`src/rtl/pwm_light_controller.sv`:
```
// Light stand mode sequencer and PWM generator: button presses step OFF/LOW/MID/HIGH.
// Optional duty fading between modes is built when PWM_LIGHT_FADE_EN is defined.
module pwm_light_controller #(
    parameter int PRESCALE   = 50,
    parameter int PWM_PERIOD = 100,
    parameter int DUTY_LOW   = 25,
    parameter int DUTY_MID   = 50,
    parameter int DUTY_HIGH  = 100,
    parameter int FADE_STEP  = 1,
    localparam int DUTY_W    = $clog2(PWM_PERIOD + 1)
) (
    input  logic              i_clk,
    input  logic              i_reset,
    input  logic              i_btn,
    output logic              o_pwm,
    output logic [1:0]        o_mode,
    output logic [DUTY_W-1:0] o_duty,
    output logic              o_period_start,
    output logic              o_fading
);

    localparam int PRE_W = $clog2(PRESCALE);

    // A step of at least a full period lands on the target in a single boundary.
`ifdef PWM_LIGHT_FADE_EN
    localparam int STEP = FADE_STEP;
`else
    localparam int STEP = (FADE_STEP > PWM_PERIOD) ? FADE_STEP : PWM_PERIOD;
`endif

    typedef enum logic [1:0] {
        MODE_OFF  = 2'd0,
        MODE_LOW  = 2'd1,
        MODE_MID  = 2'd2,
        MODE_HIGH = 2'd3
    } mode_t;

    mode_t             mode_q;
    mode_t             mode_d;
    logic [PRE_W-1:0]  r_pre;
    logic [DUTY_W-1:0] r_cnt;
    logic [DUTY_W-1:0] duty_d;
    logic [DUTY_W-1:0] target_cur;
    logic              btn_q;
    logic              press;
    logic              tick;
    logic              boundary;

    function automatic logic [DUTY_W-1:0] target_of(input mode_t m);
        case (m)
            MODE_LOW:  return DUTY_W'(DUTY_LOW);
            MODE_MID:  return DUTY_W'(DUTY_MID);
            MODE_HIGH: return DUTY_W'(DUTY_HIGH);
            default:   return '0;
        endcase
    endfunction

    assign tick       = (r_pre == PRE_W'(PRESCALE - 1));
    assign boundary   = tick && (r_cnt == DUTY_W'(PWM_PERIOD - 1));
    assign press      = i_btn && !btn_q;
    assign target_cur = target_of(mode_q);
    assign o_mode     = mode_q;

    always_ff @(posedge i_clk) begin
        if (i_reset) begin
            r_pre          <= '0;
            r_cnt          <= '0;
            btn_q          <= 1'b0;
            o_period_start <= 1'b0;
            o_pwm          <= 1'b0;
            o_duty         <= '0;
            mode_q         <= MODE_OFF;
        end else begin
            r_pre          <= tick ? '0 : r_pre + 1'b1;
            if (tick) begin
                r_cnt <= (r_cnt == DUTY_W'(PWM_PERIOD - 1)) ? '0 : r_cnt + 1'b1;
            end
            btn_q          <= i_btn;
            o_period_start <= boundary;
            o_pwm          <= (r_cnt < o_duty);
            o_duty         <= duty_d;
            mode_q         <= mode_d;
        end
    end

    always_comb begin
        mode_d = mode_q;
        if (press) begin
            case (mode_q)
                MODE_OFF:  mode_d = MODE_LOW;
                MODE_LOW:  mode_d = MODE_MID;
                MODE_MID:  mode_d = MODE_HIGH;
                default:   mode_d = MODE_OFF;
            endcase
        end
    end

    // The boundary reads the pre-press mode, so a coincident press waits one period.
    always_comb begin
        duty_d = o_duty;
        if (boundary) begin
            if (int'(target_cur) > int'(o_duty) + STEP) begin
                duty_d = o_duty + DUTY_W'(STEP);
            end else if (int'(target_cur) + STEP < int'(o_duty)) begin
                duty_d = o_duty - DUTY_W'(STEP);
            end else begin
                duty_d = target_cur;
            end
        end
    end

`ifdef PWM_LIGHT_FADE_EN
    always_ff @(posedge i_clk) begin
        if (i_reset) begin
            o_fading <= 1'b0;
        end else begin
            o_fading <= (duty_d != target_of(mode_d));
        end
    end
`else
    assign o_fading = 1'b0;
`endif

endmodule

```
`config.mk`:
```
export PLATFORM = ihp-sg13g2
export DESIGN_NAME = pwm_light_controller
export DESIGN_NICKNAME = d
export VERILOG_FILES = /design/src/rtl/pwm_light_controller.sv
export SDC_FILE = /design/constraint.sdc
export NUM_CORES = 1
export LEC_CHECK = 0
export BUFFER_PORTS_ARGS = -buffer_cell sg13g2_buf_1
export CELL_PAD_IN_SITES_DETAIL_PLACEMENT = 1
export CELL_PAD_IN_SITES_GLOBAL_PLACEMENT = 2
export CORE_ASPECT_RATIO = 0.7
export CORE_MARGIN = 25
export CORE_UTILIZATION = 38
export CTS_CLUSTER_SIZE = 4
export DETAILED_ROUTE_END_ITERATION = 8
export PLACE_DENSITY = 0.83
export SLEW_MARGIN = 5
export SYNTH_ARGS = -nofsm -noshare
export SYNTH_HDL_FRONTEND = slang
export SYNTH_SLANG_ARGS = --single-unit
```
`constraint.sdc`:
```
create_clock -name i_clk -period 1.52 [get_ports i_clk]
set_input_delay 0.076 -clock i_clk [delete_from_list [all_inputs] [get_ports i_clk]]
set_output_delay 0.076 -clock i_clk [all_outputs]
set_load 0.03 [all_outputs]
```
## Yosys cells after proc, flatten, opt, wreduce, memory -nomap -nowiden

Cells that the tools add are included.
Widths: inputs -> output; s select.

- Register bits after elaboration: 25
- Output and inout port bits: 12
- Logic and storage cells: 31

- Add/sub/neg operators: 6
- Magnitude comparators: 3
- Equality and inequality tests: 5
- Multiplexer cells: 5
- Reductions and logical operators: 5

Operators with widths:

| cell | count |
|---|---|
| $mux 7 | 3 |
| $pmux 7 s3 | 1 |
| $add 7x7->8 const B | 2 |
| $gt 7x8->1 | 1 |
| $lt 8x7->1 | 1 |
| $add 7x1->7 const B | 1 |
| $add 7x7->7 const B | 1 |
| $eq 7x7->1 const B | 1 |
| $lt 7x7->1 | 1 |
| $sub 7x7->7 const B | 1 |
| $add 6x1->6 const B | 1 |
| $eq 6x6->1 const B | 1 |
| $pmux 2 s3 | 1 |
| $eq 2x2->1 const B | 2 |
| $eq 2x1->1 const B | 1 |
| $logic_and 1x1->1 | 2 |
| $logic_not 2->1 | 1 |
| $reduce_or 2->1 | 1 |
| $logic_not 1->1 | 1 |

## Logic depth before layout (Yosys ltp)

- Depth in word-level cells: 6
- Gate-level depth with buffers: 6
- Mapped depth without buffers: 5

## Worst setup path before layout

Ideal clock, no wire load.

- Path kind: register -> register
- From: register r_pre[2]
- To: register o_duty[1]
- Arrival time: 1.052 ns
- Data required time: 1.394 ns
- Path slack: 0.341 ns
- Stages on the path, launching flop included: 7
- Period minus slack after synthesis: 1.179 ns
- Path through: dfrbpq_1 or2_1 nor4_2 and4_1 buf_8 nand4_1 a21oi_1

- Longest elaborated chain between the ends: 2

Ends and longest elaborated chain:

| item | RTL line | RTL |
|---|---|---|
| from (decl) | 40 | `logic [PRE_W-1:0] r_pre;` |
| from (signal assigned) | 74 | `r_pre <= tick ? '0 : r_pre + 1'b1;` |
| $eq 6x6->1 | 58 | `assign tick = (r_pre == PRE_W'(PRESCALE - 1));` |
| $logic_and 1x1->1 | 59 | `assign boundary = tick && (r_cnt == DUTY_W'(PWM_PERIOD - 1));` |
| to (signal assigned) | 81 | `o_duty <= duty_d;` |
| to (decl) | 17 | `output logic [DUTY_W-1:0] o_duty,` |

Every way passes these cells.
A chain may end at the register's enable or synchronous reset.

## Worst setup path after layout

Ends and elaborated chain as after synthesis.

==> results.py <==
metrics = {
    "run_status": {
        "status": "complete, no violations",
    },
    "synthesis": {
        "synth_ff_type": "dfrbpq_1",
        "synth_area_um2": 2470,
        "yosys_warnings": 1,
        "syn_avg_cell_area_um2": 16.0,
        "synthTopCellsByArea": "dfrbpq_1 (50%), nor2_1 (4.7%), xor2_1 (4.7%), nand2_1 (4.4%), nand2b_1 (3.7%)",
        "synthCells": 154,
        "synth_top_area_cell": "dfrbpq_1",
        "synth_top_cell_area_share": 0.496,
        "ys_seq_elements": 25,
        "ys_seq_area_frac": 0.496,
        "synth.distinct_cells": 29,
    },
    "critical_path": {
        "cp_max_fo": 8,
        "cpMaxStageDelayCell": "and4_1",
        "critical_path_required_ns": 1.59,
        "cp-end-kind": "register",
        "arrival_ns": 1.29,
        "reg2reg_slack_ns": 0.31,
        "worst_setup_path_start_kind": "register",
        "path_cells": "or2_1 > nor4_2 > and4_1 > nand4_1 > a21oi_1",
        "critical-path-max-stage-delay_ns": 0.32,
        "criticalPathCategory": "register to register",
    },
    "pwr": {
        "p_sw_w": 0.000193,
        "p_per_area_nw_per_um2": 441,
        "seq_power_share": 0.732,
        "pwr-share-comb": 0.046,
        "leakagePower_nw": 194,
        "p_clk_frac": 0.222,
        "ir_worst_vdd_v": 0.00243,
        "switching_share": 0.156,
        "internal_power_w": 0.00105,
    },
    "die": {
        "die_area_um2": 17200,
        "die_x_um": 146,
        "core-area_um2": 6140,
        "die_h_um": 117,
        "initial_core_util": 0.402,
        "taps": 0,
        "io_pins": 15,
        "rows": 17,
    },
    "final_layout": {
        "stdcell_count": 200,
        "syn_to_final_growth_pct": 14.1,
        "final_cell_mix": "dfrbpq_1 (25), tiehi (25), buf_1 (20), nor2_1 (16), nand2_1 (15)",
        "fillers": 452,
        "num_antenna_cells": 0,
        "final_area_um2": 2820,
        "drive_above_1_share": 0.0400,
        "fin_nets": 202,
    },
    "cts": {
        "clock_sinks": 25,
        "cts_tree": "built",
        "cts.htree.levels": 2,
        "cts_hold_buf": 0,
        "cts_root_buf": "buf_4",
        "clk_pin_slew_worst_paths_ns": 0.05,
        "cts_resized": 0,
        "cts_buffers": 5,
        "postCtsSetupBuffers": 0,
        "clk_latency_ns": 0.19,
        "cts_buffer_depth": 2,
    },
    "sta": {
        "timing.slew.headroom": 0.840,
        "skew_ns": 0.00452,
        "min_period_ns": 1.21,
        "setup-violations-final": 0,
        "tns_ns": 0,
        "min_period_over_period": 0.799,
        "layout_setup_ws_ns": 0.305,
        "hold_viol": 0,
        "slew_violations": 0,
        "drv_fanout": 0,
        "rsz0062_at_grt": "false",
        "worst_pin_slew_ns": 0.401,
        "max_freq_ghz": 0.823,
    },
    "routing": {
        "detail_route.vias_per_cell": 5.56,
        "drt_pass1_iterations": 4,
        "wl_per_cell_um": 23.2,
        "drc": 0,
        "first_iter_violations": 48,
        "wl_mm": 4.64,
        "route.antenna.remaining_nets": 0,
        "num_vias": 1111,
    },
    "grt": {
        "grt_max_degree": 9,
        "antenna_found_initial": 0,
        "grt_pass1_vias": 1223,
        "grt-ovfl-total": 0,
        "track_usage": 0.0391,
        "grt_pass1_wl_mm": 7.70,
    },
    "placement": {
        "io_buffers": 13,
        "pre_cts_slack_ns": 0.321,
        "placed_cells": 192,
        "place_hpwl_mm": 3.63,
        "dpl-instance-area_um2": 2730,
        "routabilityCongestion": 0.465,
    },
    "worst_hold_path": {
        "worstHoldPathType": "input port to register",
    },
    "flow_run": {
        "maxCapViolCount": 0,
    },
}
-- critical path: cells and delay by family (launching register included) --
kind | cells | cell delay, ns
simple gates | 4 | 0.79
flops | 1 | 0.22
compound gates | 1 | 0.09
-- kinds of logic after synthesis --
kind of cell    count (synthesis)  share of synthesized area
buf+inv                        14                     0.0456
other cells                     2                    0.00588
xor+xnor                       13                     0.0765
mux                             1                    0.00735
compound gates                 20                     0.0816
simple gates                   79                      0.287
flops                          25                      0.496
-- layer usage --
metal | track usage | up-vias | wire length [um]
Metal5 | 0 | - | 0
Metal4 | 0 | 0 | 35
Metal3 | 0.0612 | 10 | 2060
Metal2 | 0.0999 | 497 | 2540
Metal1 | - | 604 | -
-- registers in the layout, indices dropped and copies added, names as in the netlist --
register,count
btn_q,1
o_duty,7
o_mode,2
o_period_start,1
o_pwm,1
r_cnt,7
r_pre,6
-- cell type report --
| cell class | count | area (um^2) | share of cell area |
|---|---|---|---|
| clock buffer | 5 | 72.6 | 0.0258 |
| clock inverter | 3 | 16.3 | 0.00580 |
| inverter | 7 | 38.1 | 0.0135 |
| multi-input combinational | 113 | 1120 | 0.396 |
| sequential | 25 | 1220 | 0.435 |
| tie | 26 | 189 | 0.0670 |
| timing repair buffer | 21 | 160 | 0.0567 |
-- cell usage after synthesis (2+ instances only) --
| master | instances |
|---|---|
| dfrbpq_1 | 25 |
| nor2_1 | 16 |
| nand2_1 | 15 |
| nand2b_1 | 10 |
| nor3_1 | 10 |
| a21oi_1 | 9 |
| nand3_1 | 8 |
| xor2_1 | 8 |
| inv_1 | 7 |
| o21ai_1 | 7 |
| buf_1 | 5 |
| xnor2_1 | 5 |
| nand4_1 | 4 |
| a221oi_1 | 3 |
| and2_1 | 3 |
| nand3b_1 | 3 |
| nor2b_1 | 3 |
| or2_1 | 2 |
-- power groups by stage --
| stage | clock network [W] | logic (W) | registers, W |
|---|---|---|---|
| after floorplan | 0 | 0.0000382 | 0.000923 |
| after global placement | 0 | 0.0000541 | 0.000921 |
| after detailed placement | 0 | 0.0000552 | 0.000921 |
| after CTS | 0.000290 | 0.0000558 | 0.000908 |
| after global routing | 0.000318 | 0.0000639 | 0.000908 |
| final | 0.000276 | 0.0000566 | 0.000908 |
-- through the flow --
step	util	hold slack (ns)	power, W
after floorplan	-	0.166	0.000961
after global placement	0.444	0.235	0.000975
after detailed placement	0.444	0.251	0.000976
after CTS	0.459	0.0408	0.00125
after global routing	0.459	0.0358	0.00129
final	0.459	0.0416	0.00124
-- final timing paths --
check | startpoint | to | depth (start not counted)
min reg2reg | r_pre[0] | r_pre[0] | 1
min | i_btn | btn_q | 2
max | r_pre[2] | o_duty[1] | 5
max reg2reg | r_pre[2] | o_duty[1] | 5
Note: power is estimated with default switching activity, not from simulation.
